==> src/rtl/mem_stage_ctrl.sv <==
// ---------------------------------------------------------------------------
// mem_stage_ctrl
// MEM-stage controller. Takes the EX/MEM pipeline register (*_M), runs the
// load/store on a req/ack data-memory bus, stalls upstream while the bus
// transaction is open, and produces the MEM/WB pipeline register (*_W).
// Misaligned accesses and bus timeouts are reported on a one-cycle mem_err.
//
// Ports
//   clk, rst                      clock (rising edge), async active-high reset
//   RegW_enable_M .. RDadd_M      EX/MEM register contents
//   stall_M                       hold EX/MEM and earlier stages (combinational)
//   dmem_req/we/addr/wdata        registered bus request
//   dmem_ack, dmem_rdata          bus completion and load data
//   RegW_enable_W .. RDadd_W      MEM/WB register contents
//   mem_err                       one-cycle pulse: misaligned or timed out
//
// Parameter
//   TIMEOUT   ACCESS cycles without ack before the access is aborted;
//             0 disables the timeout.
// ---------------------------------------------------------------------------
module mem_stage_ctrl #(
  parameter int unsigned TIMEOUT = 15
) (
  input  logic        clk,
  input  logic        rst,
  input  logic        RegW_enable_M,
  input  logic        Mem_Write_M,
  input  logic        Mem_Read_M,
  input  logic        Result_src_M,
  input  logic [31:0] ALU_result_M,
  input  logic [31:0] Write_Data_M,
  input  logic [4:0]  RDadd_M,
  output logic        stall_M,
  output logic        dmem_req,
  output logic        dmem_we,
  output logic [31:0] dmem_addr,
  output logic [31:0] dmem_wdata,
  input  logic        dmem_ack,
  input  logic [31:0] dmem_rdata,
  output logic        RegW_enable_W,
  output logic        Result_src_W,
  output logic [31:0] ALU_result_W,
  output logic [31:0] Read_Data_W,
  output logic [4:0]  RDadd_W,
  output logic        mem_err
);

  typedef enum logic [1:0] {
    S_IDLE   = 2'd0,
    S_ACCESS = 2'd1,
    S_DONE   = 2'd2
  } state_t;

  // Counter only needs to reach TIMEOUT-1; the abort fires on that cycle.
  localparam int unsigned CW = (TIMEOUT < 2) ? 1 : $clog2(TIMEOUT + 1);
  localparam bit          TMO_EN = (TIMEOUT != 0);
  localparam logic [CW-1:0] CNT_LAST = CW'((TIMEOUT == 0) ? 0 : TIMEOUT - 1);

  state_t state_q, state_d;

  logic [CW-1:0] cnt_q, cnt_d;
  logic          req_q, req_d;
  logic          we_q, we_d;
  logic [31:0]   addr_q, addr_d;
  logic [31:0]   wdata_q, wdata_d;
  logic [31:0]   rdata_q, rdata_d;     // data captured on ack
  logic          tmo_q, tmo_d;         // current transaction timed out
  logic          regw_w_q, regw_w_d;
  logic          rsrc_w_q, rsrc_w_d;
  logic [31:0]   alu_w_q, alu_w_d;
  logic [31:0]   rdata_w_q, rdata_w_d;
  logic [4:0]    rd_w_q, rd_w_d;
  logic          err_q, err_d;

  logic mem_op;
  logic aligned;
  logic start_acc;
  logic tmo_hit;

  assign mem_op    = Mem_Read_M | Mem_Write_M;
  assign aligned   = (ALU_result_M[1:0] == 2'b00);
  assign start_acc = (state_q == S_IDLE) & mem_op & aligned;
  assign tmo_hit   = TMO_EN && (cnt_q == CNT_LAST);

  // -------------------------------------------------------------------------
  // State register
  // -------------------------------------------------------------------------
  // NOTE: sequential state uses non-blocking assignments so every register
  // samples the pre-edge values, independent of statement order.
  always_ff @(posedge clk or posedge rst) begin
    if (rst) state_q <= S_IDLE;
    else     state_q <= state_d;
  end

  // -------------------------------------------------------------------------
  // Next-state logic
  // -------------------------------------------------------------------------
  always_comb begin
    state_d = state_q;
    unique case (state_q)
      S_IDLE:   if (start_acc) state_d = S_ACCESS;
      S_ACCESS: if (dmem_ack || tmo_hit) state_d = S_DONE;
      S_DONE:   state_d = S_IDLE;   // the load/store on *_M retires now
      default:  state_d = S_IDLE;
    endcase
  end

  // -------------------------------------------------------------------------
  // Output / datapath next-value logic
  // -------------------------------------------------------------------------
  always_comb begin
    // NOTE: every signal gets a default before the case so no path leaves it
    // unassigned, which would otherwise infer a latch.
    stall_M   = start_acc | (state_q == S_ACCESS);
    cnt_d     = cnt_q;
    req_d     = req_q;
    we_d      = we_q;
    addr_d    = addr_q;
    wdata_d   = wdata_q;
    rdata_d   = rdata_q;
    tmo_d     = tmo_q;
    err_d     = 1'b0;
    regw_w_d  = regw_w_q;
    rsrc_w_d  = rsrc_w_q;
    alu_w_d   = alu_w_q;
    rdata_w_d = rdata_w_q;
    rd_w_d    = rd_w_q;

    // Bus side
    unique case (state_q)
      S_IDLE: begin
        if (start_acc) begin
          req_d   = 1'b1;
          we_d    = Mem_Write_M;       // read+write together is a write
          addr_d  = {ALU_result_M[31:2], 2'b00};
          wdata_d = Write_Data_M;
          cnt_d   = '0;
          tmo_d   = 1'b0;
        end
      end
      S_ACCESS: begin
        if (dmem_ack) begin
          rdata_d = dmem_rdata;
          req_d   = 1'b0;
        end else if (tmo_hit) begin
          req_d   = 1'b0;
          tmo_d   = 1'b1;
          err_d   = 1'b1;
        end else begin
          cnt_d   = cnt_q + 1'b1;
        end
      end
      S_DONE:  cnt_d = '0;
      default: ;
    endcase

    // MEM/WB register: bubble while stalled, otherwise take *_M
    if (stall_M) begin
      regw_w_d = 1'b0;
      rsrc_w_d = 1'b0;
    end else begin
      regw_w_d  = RegW_enable_M;
      rsrc_w_d  = Result_src_M;
      alu_w_d   = ALU_result_M;
      rd_w_d    = RDadd_M;
      rdata_w_d = '0;
      if (state_q == S_DONE) begin
        if (tmo_q)      regw_w_d  = 1'b0;
        else if (!we_q) rdata_w_d = rdata_q;
      end else if (mem_op && !aligned) begin
        // Misaligned: retire without a bus cycle and without a write-back.
        regw_w_d = 1'b0;
        err_d    = 1'b1;
      end
    end
  end

  // -------------------------------------------------------------------------
  // Datapath registers
  // -------------------------------------------------------------------------
  always_ff @(posedge clk or posedge rst) begin
    if (rst) begin
      cnt_q     <= '0;
      req_q     <= 1'b0;
      we_q      <= 1'b0;
      addr_q    <= '0;
      wdata_q   <= '0;
      rdata_q   <= '0;
      tmo_q     <= 1'b0;
      regw_w_q  <= 1'b0;
      rsrc_w_q  <= 1'b0;
      alu_w_q   <= '0;
      rdata_w_q <= '0;
      rd_w_q    <= '0;
      err_q     <= 1'b0;
    end else begin
      cnt_q     <= cnt_d;
      req_q     <= req_d;
      we_q      <= we_d;
      addr_q    <= addr_d;
      wdata_q   <= wdata_d;
      rdata_q   <= rdata_d;
      tmo_q     <= tmo_d;
      regw_w_q  <= regw_w_d;
      rsrc_w_q  <= rsrc_w_d;
      alu_w_q   <= alu_w_d;
      rdata_w_q <= rdata_w_d;
      rd_w_q    <= rd_w_d;
      err_q     <= err_d;
    end
  end

  assign dmem_req      = req_q;
  assign dmem_we       = we_q;
  assign dmem_addr     = addr_q;
  assign dmem_wdata    = wdata_q;
  assign RegW_enable_W = regw_w_q;
  assign Result_src_W  = rsrc_w_q;
  assign ALU_result_W  = alu_w_q;
  assign Read_Data_W   = rdata_w_q;
  assign RDadd_W       = rd_w_q;
  assign mem_err       = err_q;

endmodule

==> config.mk <==
export PLATFORM = ihp-sg13g2
export DESIGN_NAME = mem_stage_ctrl
export DESIGN_NICKNAME = d
export VERILOG_FILES = /design/src/rtl/mem_stage_ctrl.sv
export SDC_FILE = /design/constraint.sdc
export NUM_CORES = 1
export LEC_CHECK = 0
export ABC_AREA = 1
export BUFFER_PORTS_ARGS = -buffer_cell sg13g2_buf_2
export CORE_MARGIN = 25
export CORE_UTILIZATION = 51
export DETAILED_ROUTE_END_ITERATION = 10
export PLACE_DENSITY = 0.85
export SYNTH_ARGS = -nofsm -noshare
export SYNTH_HDL_FRONTEND = slang
export SYNTH_SLANG_ARGS = --single-unit
==> constraint.sdc <==
create_clock -name clk -period 4.6 [get_ports clk]
set_input_delay 0.92 -clock clk [delete_from_list [all_inputs] [get_ports clk]]
set_output_delay 0.92 -clock clk [all_outputs]
set_load 0.02 [all_outputs]
==> results of run 1 <==
[metal layers]
layer,routed length [µm],vias to the layer above
Metal4,349,2
Metal3,13900,69
Metal2,15300,2570
Metal5,4,-
Metal1,-,2900
[logic make-up (layout without fill, tap and decap cells)]
| group | Yosys count | count (layout) | synth area share, % |
|---|---|---|---|
| AND/OR/NAND/NOR | 179 | 179 | 10.9 |
| flip-flops | 175 | 175 | 66.6 |
| AO/OA/AOI/OAI | 141 | 141 | 9.96 |
| buffers and inverters | 122 | 469 | 7.96 |
| multiplexers | 32 | 32 | 4.51 |
| other | 1 | 2 | 0.0564 |
[stage by stage]
stage          hold slack (ns)  utilization [%]  setup WS, ns
2_1_floorplan            0.281                -         0.499
3_3_place_gp             0.278             61.5          2.02
3_5_place_dp             0.281             61.5          1.93
4_1_cts                  0.290             67.9          1.94
5_1_grt                  0.301             67.9          1.85
6_report                 0.285             67.9          1.97
[cell usage after synthesis]
| cell | instances |
|---|---|
| sg13g2_dfrbpq_1 | 175 |
| sg13g2_nand2_1 | 139 |
| sg13g2_o21ai_1 | 134 |
| sg13g2_inv_1 | 85 |
| sg13g2_mux2_1 | 32 |
| sg13g2_nand2_2 | 15 |
| sg13g2_buf_4 | 14 |
| sg13g2_buf_8 | 11 |
| sg13g2_nand3_1 | 7 |
| sg13g2_nor2_1 | 7 |
| sg13g2_a21oi_1 | 6 |
| sg13g2_buf_1 | 6 |
| sg13g2_buf_2 | 5 |
| sg13g2_nor2_2 | 3 |
| sg13g2_nand3b_1 | 2 |
| sg13g2_nor2b_1 | 2 |
| sg13g2_nor3_1 | 2 |
| sg13g2_a21o_1 | 1 |
| sg13g2_inv_4 | 1 |
| sg13g2_nand2b_1 | 1 |
| sg13g2_nor3_2 | 1 |
| sg13g2_tielo | 1 |
[registers in the layout (all words and copies together), names as in the netlist, 2 cells and up]
| name | flops |
|---|---|
| dmem_wdata | 32 |
| ALU_result_W | 32 |
| RDadd_W | 5 |
| cnt_q | 4 |
| Read_Data_W | 32 |
| dmem_addr | 30 |
| rdata_q | 32 |
| state_q | 2 |
[critical path, cell delays in order]
cell and delay [ns]:
sg13g2_buf_2 0.07, sg13g2_nor2_2 0.07, sg13g2_nand3_1 0.28, sg13g2_nand2_2 0.21, sg13g2_buf_2 0.16
[cell type report]
| cell class | instances | area, µm² |
|---|---|---|
| sequential | 175 | 8570 |
| clock inverter | 15 | 81.6 |
| clock buffer | 49 | 1500 |
| inverter | 86 | 474 |
| tie | 2 | 14.5 |
| fill | 1089 | 7870 |
| timing repair buffer | 319 | 2760 |
| multi-input combinational | 352 | 3270 |
[power groups by stage]
stage | Sequential [mW] | Clock (mW) | Combinational, mW
2_1_floorplan | 2.70 | 0 | 0.271
3_3_place_gp | 2.57 | 0 | 0.642
3_5_place_dp | 2.58 | 0 | 0.659
4_1_cts | 2.57 | 1.54 | 0.669
5_1_grt | 2.58 | 1.61 | 0.720
6_report | 2.57 | 1.53 | 0.663
[worst max-delay path by stage]
stage / from / end / slack, ns / cells after the start
floorplan: rst / ALU_result_W[0]$_DFFE_PP0N_ / 0.50 / 1
global placement: ALU_result_M[0] / stall_M / 2.02 / 5
detailed placement: ALU_result_M[0] / ALU_result_W[9]$_DFFE_PP0N_ / 1.93 / 11
CTS: ALU_result_M[0] / stall_M / 1.94 / 5
global route: ALU_result_M[0] / stall_M / 1.85 / 5
finish: ALU_result_M[0] / stall_M / 1.97 / 5
==> qor_table.md, run 1 <==
| Result | Reported | Unit |
|:---|:---|:---|
| Number of DRC markers in iteration 0 | 330 | - |
| Highest ir drop seen on vdd | 2290 | µV |
| Endpoint of the worst hold-timing path | ALU_result_W[28]$_DFFE_PP0N_ | - |
| Setup total negative slack | 0 | ns |
| Inserted tap cell count | 0 | - |
| Endpoints failing setup | 0 | - |
| Proportion of layout cells with a drive suffix above 1 | 31.4 | % |
| Pin count of the biggest net entering global routing | 17 | - |
| Number of gates resized after CTS | 0 | - |
| Number of rows in the core area | 41 | - |
| Sequential Power Share | 53.9 | % |
| Setup Buffers After CTS | 0 | - |
| Required time worst endpoint | 3.68 | ns |
| Mean area per synthesized cell | 19.8 | µm² |
| Number of buffers added on ports | 244 | - |
| Die Width | 209 | µm |
| Power density over the cells | 286 | nW/µm² |
| Gate count after technology mapping | 650 | - |
| Cell internal power dissipation | 3.77 | mW |
| Violations in the final reports | max-fanout violations | - |
| CTS sink cnt | 175 | - |
| GRT Metal4 Usage | 0.0493 | % |
| Top-level I/O count | 247 | - |
| Leak pwr | 632 | nW |
| CTS buffer count | 49 | - |
| DP Wirelength | 23300 | µm |
| Final routed DRC violation total | 0 | - |
| Hold-fix buffer count after cts | 0 | - |
| Antenna diode count | 0 | - |
| Length in cells of the worst reg-to-reg path | 12 | - |
| Placement-stage cell area | 15100 | µm² |
| Hold path start | ALU_result_W[28]$_DFFE_PP0N_ | - |
| Per-cell routed wire length | 29.7 | µm |
| Final global-route overflow total | 0 | - |
| Portion of the post-synthesis area used by sequential elements | 66.6 | % |
| Net switching fraction of the power | 20.8 | % |
| Cell area after layout | 16700 | µm² |
| Count of TritonRoute iterations in the first routing pass | 4 | - |
| Net count reported at finish | 1093 | - |
| Metal2 track demand over resource in global routing | 21.3 | % |
| Detail Route Antenna Nets | 0 | - |
| Worst hold path stage count | 2 | - |
| Clock Root Buffer | sg13g2_buf_8 | - |
| Synthesis warning total | 1 | - |
| P&R area growth vs syn | 29.5 | % |
| Finished Layout Cells | 998 | - |
| Sort of element at the end of the critical path | primary output | - |
| CTS H-tree depth | 5 | - |
| Clock latency on the worst-skew pair | 0.37 | ns |
| Count of maximum capacitance violations | 0 | - |
| Vias post-DR | 5541 | - |
| Most area-consuming cells after synthesis | sg13g2_dfrbpq_1 67%, sg13g2_o21ai_1 9.4%, sg13g2_nand2_1 7.8% | - |
| Hold Fails Final Rpt | 0 | - |
| Placeable Area | 24500 | µm² |
| Minimum period implied by the final worst setup slack | 2.63 | ns |
| Clock tree from TritonCTS | built | - |
| Wire length of the first global-routing pass | 44400 | µm |
| Crit-path max FO | 8 | - |
| Minimum setup slack among reg-to-reg paths | 2.60 | ns |
| Metal3 track utilization from global routing | 15.0 | % |
| Number of max-fanout violations in the final report | 1 | - |
| Most common cell after layout, fill and taps aside | sg13g2_buf_2 | - |
| Portion of total power attributed to the clock network | 32.1 | % |
| GRT Resource Usage Total | 8.93 | % |
| Final critical-path share of the clock period | 57.2 | % |
| Worst Tran Pin Value | 0.310 | ns |
| Maximum clock insertion buffer count | 3 | - |
| Hold/Removal Path Class | flop to flop | - |
| #FFs+latches synth | 175 | - |
| Worst slew margin relative to its limit | 87.6 | % |
| Routability congestion estimate from global placement | 0.603 | - |
| Number of cells after detailed placement | 934 | - |
| Combinational share of power | 13.9 | % |
| Area share of the largest cell type after synthesis | 66.6 | % |
| Setup repair after global routing missed its margin | no | - |
| Nature of the critical path startpoint | primary input | - |
| Routed WL | 29600 | µm |
| Die area | 43600 | µm² |
| Reg2reg end | ALU_result_W[9]$_DFFE_PP0N_ | - |
| Worst reg2reg path startpoint | state_q[0]$_DFFE_PP0P_ | - |
| Highest attainable clock frequency | 0.380 | GHz |
| Number of antenna violations at the first check in global routing | 0 | - |
| Starting density of the core | 52.4 | % |
| Layout Skew | 0.00567 | ns |
| Run status | complete, but fails checks | - |
| Drt via density | 5.55 | - |
| Commonest cells after routing, fill and taps aside | 244 x sg13g2_buf_2, 175 x sg13g2_dfrbpq_1, 139 x sg13g2_nand2_1 | - |
| Data arrival at the endpoint of the critical path | 1.71 | ns |
| Cell taking the most area after synthesis | sg13g2_dfrbpq_1 | - |
| P_sw | 0.992 | mW |
| Total power of the final layout | 4.76 | mW |
| Clock input transition at the sequential cells of the worst setup and hold paths | 0.03 | ns |
| Synth cell types | 22 | - |
| Critical path start-end classification | primary input to primary output | - |
| Area of the mapped netlist | 12900 | µm² |
| Final Max Slew Viols | 0 | - |
| DIE HEIGHT | 209 | µm |
| Via count of the first global-routing pass | 5926 | - |
| Grt peak-use layer | Metal2 | - |
(Power assumes the default switching activity.)
==> inputs of run 2 (changes only) <==
--- a/config.mk
+++ b/config.mk
@@ -8,9 +8,9 @@
 export ABC_AREA = 1
 export BUFFER_PORTS_ARGS = -buffer_cell sg13g2_buf_2
 export CORE_MARGIN = 25
-export CORE_UTILIZATION = 51
+export CORE_UTILIZATION = 46
 export DETAILED_ROUTE_END_ITERATION = 10
-export PLACE_DENSITY = 0.85
+export PLACE_DENSITY = 0.81
 export SYNTH_ARGS = -nofsm -noshare
 export SYNTH_HDL_FRONTEND = slang
 export SYNTH_SLANG_ARGS = --single-unit
==> constraint.sdc (replaced) <==
create_clock -name clk -period 2.1 [get_ports clk]
set_input_delay 0.42 -clock clk [delete_from_list [all_inputs] [get_ports clk]]
set_output_delay 0.42 -clock clk [all_outputs]
set_load 0.02 [all_outputs]
==> qor_table.md, run 2 (synthesis gave the netlist of run 1 again) <==
| Result | Reported | Unit |
|:---|:---|:---|
| Number of gates resized after CTS | 0 | - |
| Proportion of layout cells with a drive suffix above 1 | 32.2 | % |
| Net switching fraction of the power | 20.4 | % |
| Portion of total power attributed to the clock network | 32.0 | % |
| Number of buffers added on ports | 244 | - |
| DIE HEIGHT | 217 | µm |
| Number of DRC markers in iteration 0 | 295 | - |
| Fillers | 1303 | - |
| Final critical-path share of the clock period | 76.0 | % |
| Pin count of the biggest net entering global routing | 17 | - |
| Endpoints failing setup | 0 | - |
| Clock tree from TritonCTS | built | - |
| Combinational share of power | 13.9 | % |
| Nature of the critical path startpoint | flop | - |
| Final routed DRC violation total | 0 | - |
| Worst hold path stage count | 2 | - |
| Metal4 layer wire length in the routed design | 187 | µm |
| Most common cell after layout, fill and taps aside | sg13g2_buf_2 | - |
| Placeable Area | 27100 | µm² |
| Die Width | 217 | µm |
| Commonest cells after routing, fill and taps aside | 252 x sg13g2_buf_2, 175 x sg13g2_dfrbpq_1, 139 x sg13g2_nand2_1 | - |
| Antenna diode count | 0 | - |
| Violations in the final reports | max-fanout violations | - |
| Detail Route Antenna Nets | 0 | - |
| Hold/Removal Path Class | primary input to flop | - |
| Register area | 8570 | µm² |
| Count of TritonRoute iterations in the first routing pass | 4 | - |
| Minimum setup slack among reg-to-reg paths | 0.66 | ns |
| Number of rows in the core area | 43 | - |
| Cell internal power dissipation | 8.26 | mW |
| Sequential Power Share | 54.1 | % |
| Leak pwr | 784 | nW |
| Clock input transition at the sequential cells of the worst setup and hold paths | 0.03 | ns |
| Run status | complete, but fails checks | - |
| Count of maximum capacitance violations | 0 | - |
| Minimum period implied by the final worst setup slack | 1.60 | ns |
| CTS buffer count | 49 | - |
| Per-cell routed wire length | 28.8 | µm |
| Clock Root Buffer | sg13g2_buf_8 | - |
| Cell area after layout | 16700 | µm² |
| Total routed wire length on the Metal2 layer | 14800 | µm |
| Vias post-DR | 5377 | - |
| Drt via density | 5.37 | - |
| Layout Skew | 0.00371 | ns |
| Top-level I/O count | 247 | - |
| Worst slew margin relative to its limit | 84.7 | % |
| Length in cells of the worst reg-to-reg path | 8 | - |
| Crit-path max FO | 5 | - |
| Multi-input combinational cell area | 3270 | µm² |
| Required time worst endpoint | 1.68 | ns |
| Power density over the cells | 621 | nW/µm² |
| DP Wirelength | 23300 | µm |
| Data arrival at the endpoint of the critical path | 1.18 | ns |
| Setup Buffers After CTS | 0 | - |
| P&R area growth vs syn | 29.8 | % |
| Routed WL | 28800 | µm |
| Setup total negative slack | 0 | ns |
| Inserted tap cell count | 0 | - |
| Highest attainable clock frequency | 0.627 | GHz |
| Via count of the first global-routing pass | 5633 | - |
| Setup repair after global routing missed its margin | no | - |
| Hold-fix buffer count after cts | 0 | - |
| Placement-stage cell area | 15100 | µm² |
| CTS H-tree depth | 5 | - |
| Final global-route overflow total | 0 | - |
| CTS sink cnt | 175 | - |
| Starting density of the core | 47.6 | % |
| P_sw | 2.12 | mW |
| Metal3 WL | 13800 | µm |
| Wire length of the first global-routing pass | 41800 | µm |
| Hold Fails Final Rpt | 0 | - |
| Worst Tran Pin Value | 0.384 | ns |
| Sort of element at the end of the critical path | primary output | - |
| Routability congestion estimate from global placement | 0.598 | - |
| Net count reported at finish | 1096 | - |
| Number of max-fanout violations in the final report | 1 | - |
| Critical path start-end classification | flop to primary output | - |
| Number of antenna violations at the first check in global routing | 0 | - |
| Maximum clock insertion buffer count | 3 | - |
| Final Max Slew Viols | 0 | - |
| Clock latency on the worst-skew pair | 0.37 | ns |
| Highest ir drop seen on vdd | 6480 | µV |
| GRT Resource Usage Total | 7.91 | % |
| Die area | 47200 | µm² |
## run 2: cell count changes in the layout (fill, tap and decap cells not counted)
cell          previous run  this run
sg13g2_buf_2           244       252
sg13g2_buf_1            75        70
sg13g2_inv_1           100        99
sg13g2_inv_4             1         2
## run 2: layout make-up
class	instances	share of cell area, %
clock buffers	49	9.00
clock inverters	15	0.488
inverters	86	2.87
multi-input cells	352	19.6
flip-flops and latches	175	51.3
tie cells	2	0.0868
repair buffers	322	16.7
## run 2: path summary, 6_finish.rpt
kind                                           start                          to
min                                     Result_src_M      Result_src_W$_DFF_PP0_
max in group asynchronous                        rst   dmem_addr[11]$_DFFE_PP0P_
max reg2reg                   state_q[0]$_DFFE_PP0P_  dmem_wdata[31]$_DFFE_PP0P_
min in group asynchronous                        rst  Read_Data_W[6]$_DFFE_PP0N_
max                           state_q[0]$_DFFE_PP0P_                     stall_M
min reg2reg                dmem_addr[30]$_DFFE_PP0P_   dmem_addr[30]$_DFFE_PP0P_
## run 2: per-layer routing
| metal | vias to the layer above | track usage (%) | part of all wire (%) |
|---|---|---|---|
| Metal2 | 2430 | 18.2 | 51 |
| Metal4 | 0 | 0 | 0.65 |
| Metal1 | 2905 | - | - |
| Metal3 | 42 | 13.8 | 48 |
| Metal5 | - | 0 | 0 |
## run 2: power groups by stage
| stage | clock network [mW] | registers [mW] | logic [mW] |
|---|---|---|---|
| after global placement | 0 | 5.63 | 1.42 |
| final | 3.32 | 5.61 | 1.45 |
| after CTS | 3.36 | 5.62 | 1.46 |
| after detailed placement | 0 | 5.64 | 1.45 |
| after global routing | 3.50 | 5.66 | 1.57 |
| after floorplan | 0 | 5.88 | 0.593 |
## run 2: critical path, stage by stage (launching register included)
cell	delay [ns]
sg13g2_dfrbpq_1	0.22
sg13g2_inv_1	0.05
sg13g2_nand2_1	0.07
sg13g2_inv_1	0.05
sg13g2_nand3_1	0.16
sg13g2_nand2_2	0.13
sg13g2_buf_2	0.14
## run 2: through the flow
stage	cells	util, %	setup slack [ns]	power, mW	hold WS (ns)
6_report	1001	61.7	0.505	10.4	0.205
5_1_grt	1001	61.7	0.361	10.7	0.181
4_1_cts	1001	61.7	0.443	10.4	0.188
3_5_place_dp	937	55.9	0.421	7.09	0.280
3_3_place_gp	937	55.9	0.454	7.05	0.277
2_1_floorplan	651	-	0.706	6.47	0.281
==> inputs of run 3 (changes only) <==
==> constraint.sdc (replaced) <==
create_clock -name clk -period 1.46 [get_ports clk]
set_input_delay 0.292 -clock clk [delete_from_list [all_inputs] [get_ports clk]]
set_output_delay 0.292 -clock clk [all_outputs]
set_load 0.02 [all_outputs]
==> qor_table.md, run 3 (synthesis gave the netlist of run 1 again) <==
| Result | Reported | Unit |
|:---|:---|:---|
| Highest attainable clock frequency | 0.737 | GHz |
| Most common cell on crit path | sg13g2_nand2_2 | - |
| Drt via density | 5.41 | - |
| Final global-route overflow total | 0 | - |
| Highest ir drop seen on vdd | 28700 | µV |
| Routed WL | 29700 | µm |
| Number of rows in the core area | 43 | - |
| Data arrival at the endpoint of the critical path | 1.06 | ns |
| Critical path start-end classification | flop to primary output | - |
| Number of logic stages on the critical path including buffering | 5 | - |
| Number of DRC markers in iteration 0 | 265 | - |
| Antenna diode count | 0 | - |
| Setup repair after global routing missed its margin | no | - |
| Minimum period implied by the final worst setup slack | 1.36 | ns |
| Commonest cells after routing, fill and taps aside | 252 x sg13g2_buf_2, 173 x sg13g2_dfrbpq_1, 138 x sg13g2_nand2_1 | - |
| Placeable Area | 27100 | µm² |
| Routability congestion estimate from global placement | 0.595 | - |
| Top-level I/O count | 247 | - |
| Hold Fails Final Rpt | 0 | - |
| Violations in the final reports | max-fanout violations | - |
| Worst reg2reg path startpoint | state_q[0]$_DFFE_PP0P_ | - |
| DIE HEIGHT | 217 | µm |
| Count of TritonRoute iterations in the first routing pass | 6 | - |
| Clock input transition at the sequential cells of the worst setup and hold paths | 0.03 | ns |
| Crit path capture | stall_M | - |
| Count of maximum capacitance violations | 0 | - |
| Most common cell after layout, fill and taps aside | sg13g2_buf_2 | - |
| CP cell instances | buf_1 > nand2_2 > nand2_2 > buf_8 > buf_4 | - |
| Hold Slack | 0.0752 | ns |
| Final Max Slew Viols | 0 | - |
| Wire length of the first global-routing pass | 43900 | µm |
| Net count reported at finish | 1122 | - |
| Vias post-DR | 5551 | - |
| Leak pwr | 771 | nW |
| Maximum clock insertion buffer count | 3 | - |
| Worst slack after detailed placement | 0.144 | ns |
| Crit-path max FO | 8 | - |
| Nature of the critical path startpoint | flop | - |
| Via count of the first global-routing pass | 5918 | - |
| GRT Resource Usage Total | 8.28 | % |
| CTS buffer count | 49 | - |
| Family of cells with the greatest summed delay on the critical path | buffers and inverters | - |
| DP Wirelength | 23600 | µm |
| Run status | complete, but fails checks | - |
| Worst Tran Pin Value | 0.245 | ns |
| Inserted tap cell count | 0 | - |
| Delay of the slowest cell on the worst path | 0.20 | ns |
| Number of max-fanout violations in the final report | 1 | - |
| Endpoints failing setup | 0 | - |
| Worst slew margin relative to its limit | 90.2 | % |
| Required time worst endpoint | 1.17 | ns |
| P&R area growth vs syn | 32.4 | % |
| CTS H-tree depth | 5 | - |
| Die Width | 217 | µm |
| Final routed DRC violation total | 0 | - |
| Clock tree from TritonCTS | built | - |
| Number of antenna violations at the first check in global routing | 0 | - |
| Final core utilization | 63.0 | % |
| Length in cells of the worst reg-to-reg path | 9 | - |
| Pin count of the biggest net entering global routing | 17 | - |
| Per-cell routed wire length | 28.9 | µm |
| Slowest cell on the critical path | sg13g2_dfrbpq_2 | - |
| Critical Path Source | state_q[0]$_DFFE_PP0P_ | - |
| Final worst setup slack | 0.104 | ns |
| Minimum setup slack among reg-to-reg paths | 0.22 | ns |
| Clock latency on the worst-skew pair | 0.37 | ns |
| Starting density of the core | 47.6 | % |
| Setup total negative slack | 0 | ns |
| Die area | 47200 | µm² |
| Number of buffers added on ports | 244 | - |
| Power density over the cells | 883 | nW/µm² |
| Clock Root Buffer | sg13g2_buf_8 | - |
| Final critical-path share of the clock period | 92.9 | % |
| CTS sink cnt | 175 | - |
| Layout Skew | 0.00646 | ns |
| Crit path buf inv count | 3 | - |
| Hold-fix buffer count after cts | 0 | - |
| Sort of element at the end of the critical path | primary output | - |
| Reg2reg end | Read_Data_W[23]$_DFFE_PP0N_ | - |
| Proportion of layout cells with a drive suffix above 1 | 32.8 | % |
| Hold/Removal Path Class | primary input to flop | - |
| Detail Route Antenna Nets | 0 | - |
## run 3: cell count changes in the layout (fill, tap and decap cells not counted), sizes merged
cell and delta:
buf +26
## run 3: final cells by class
| class | count | area (µm²) |
|---|---|---|
| Tie cell | 2 | 14.5 |
| Clock inverter | 15 | 81.6 |
| Clock buffer | 49 | 1500 |
| Sequential cell | 175 | 8580 |
| Fill cell | 1288 | 10000 |
| Timing Repair Buffer | 348 | 3120 |
| Inverter | 86 | 479 |
| Multi-Input combinational cell | 352 | 3270 |
## run 3: worst min-delay path by stage
stage,start,endpoint,slack [ns],cells past startpoint
after floorplan,rdata_q[15]$_DFFE_PP0P_,Read_Data_W[15]$_DFFE_PP0N_,0.28,2
after global placement,RDadd_W[3]$_DFFE_PP0N_,RDadd_W[3]$_DFFE_PP0N_,0.28,2
after detailed placement,ALU_result_W[24]$_DFFE_PP0N_,ALU_result_W[24]$_DFFE_PP0N_,0.28,2
after CTS,Result_src_M,Result_src_W$_DFF_PP0_,0.06,2
after global routing,Result_src_M,Result_src_W$_DFF_PP0_,0.05,2
final,Result_src_M,Result_src_W$_DFF_PP0_,0.08,2
## run 3: stage by stage
stage          cells  total power [mW]  instance area, µm²
4_1_cts         1021              15.1               17000
2_1_floorplan    651              9.31               12900
5_1_grt         1027              15.6               17000
3_5_place_dp     956              10.3               15400
3_3_place_gp     956              10.2               15400
6_report        1027              15.1               17000
## run 3: power by group
part / switching (mW) / total [mW] / internal [mW]
sequential: 0.298 / 8.08 / 7.79
combinational: 1.28 / 2.15 / 0.874
clock: 1.54 / 4.82 / 3.28
## run 3: routing by layer
| metal | track usage [%] | vias up | share of wire (%) | wire length, µm |
|---|---|---|---|---|
| Metal2 | 19.7 | 2524 | 52 | 15500 |
| Metal3 | 13.9 | 62 | 47 | 13800 |
| Metal4 | 0.0734 | 4 | 1.3 | 394 |
| Metal1 | - | 2961 | - | - |
| Metal5 | 0 | - | 0.040 | 12 |
## run 3: timing repair
action	CTS	global route
endpoints found under the hold margin	0	0
endpoints found under the setup margin	1	1
gates resized for setup	0	4
setup buffers	1	6
cloned	0	0
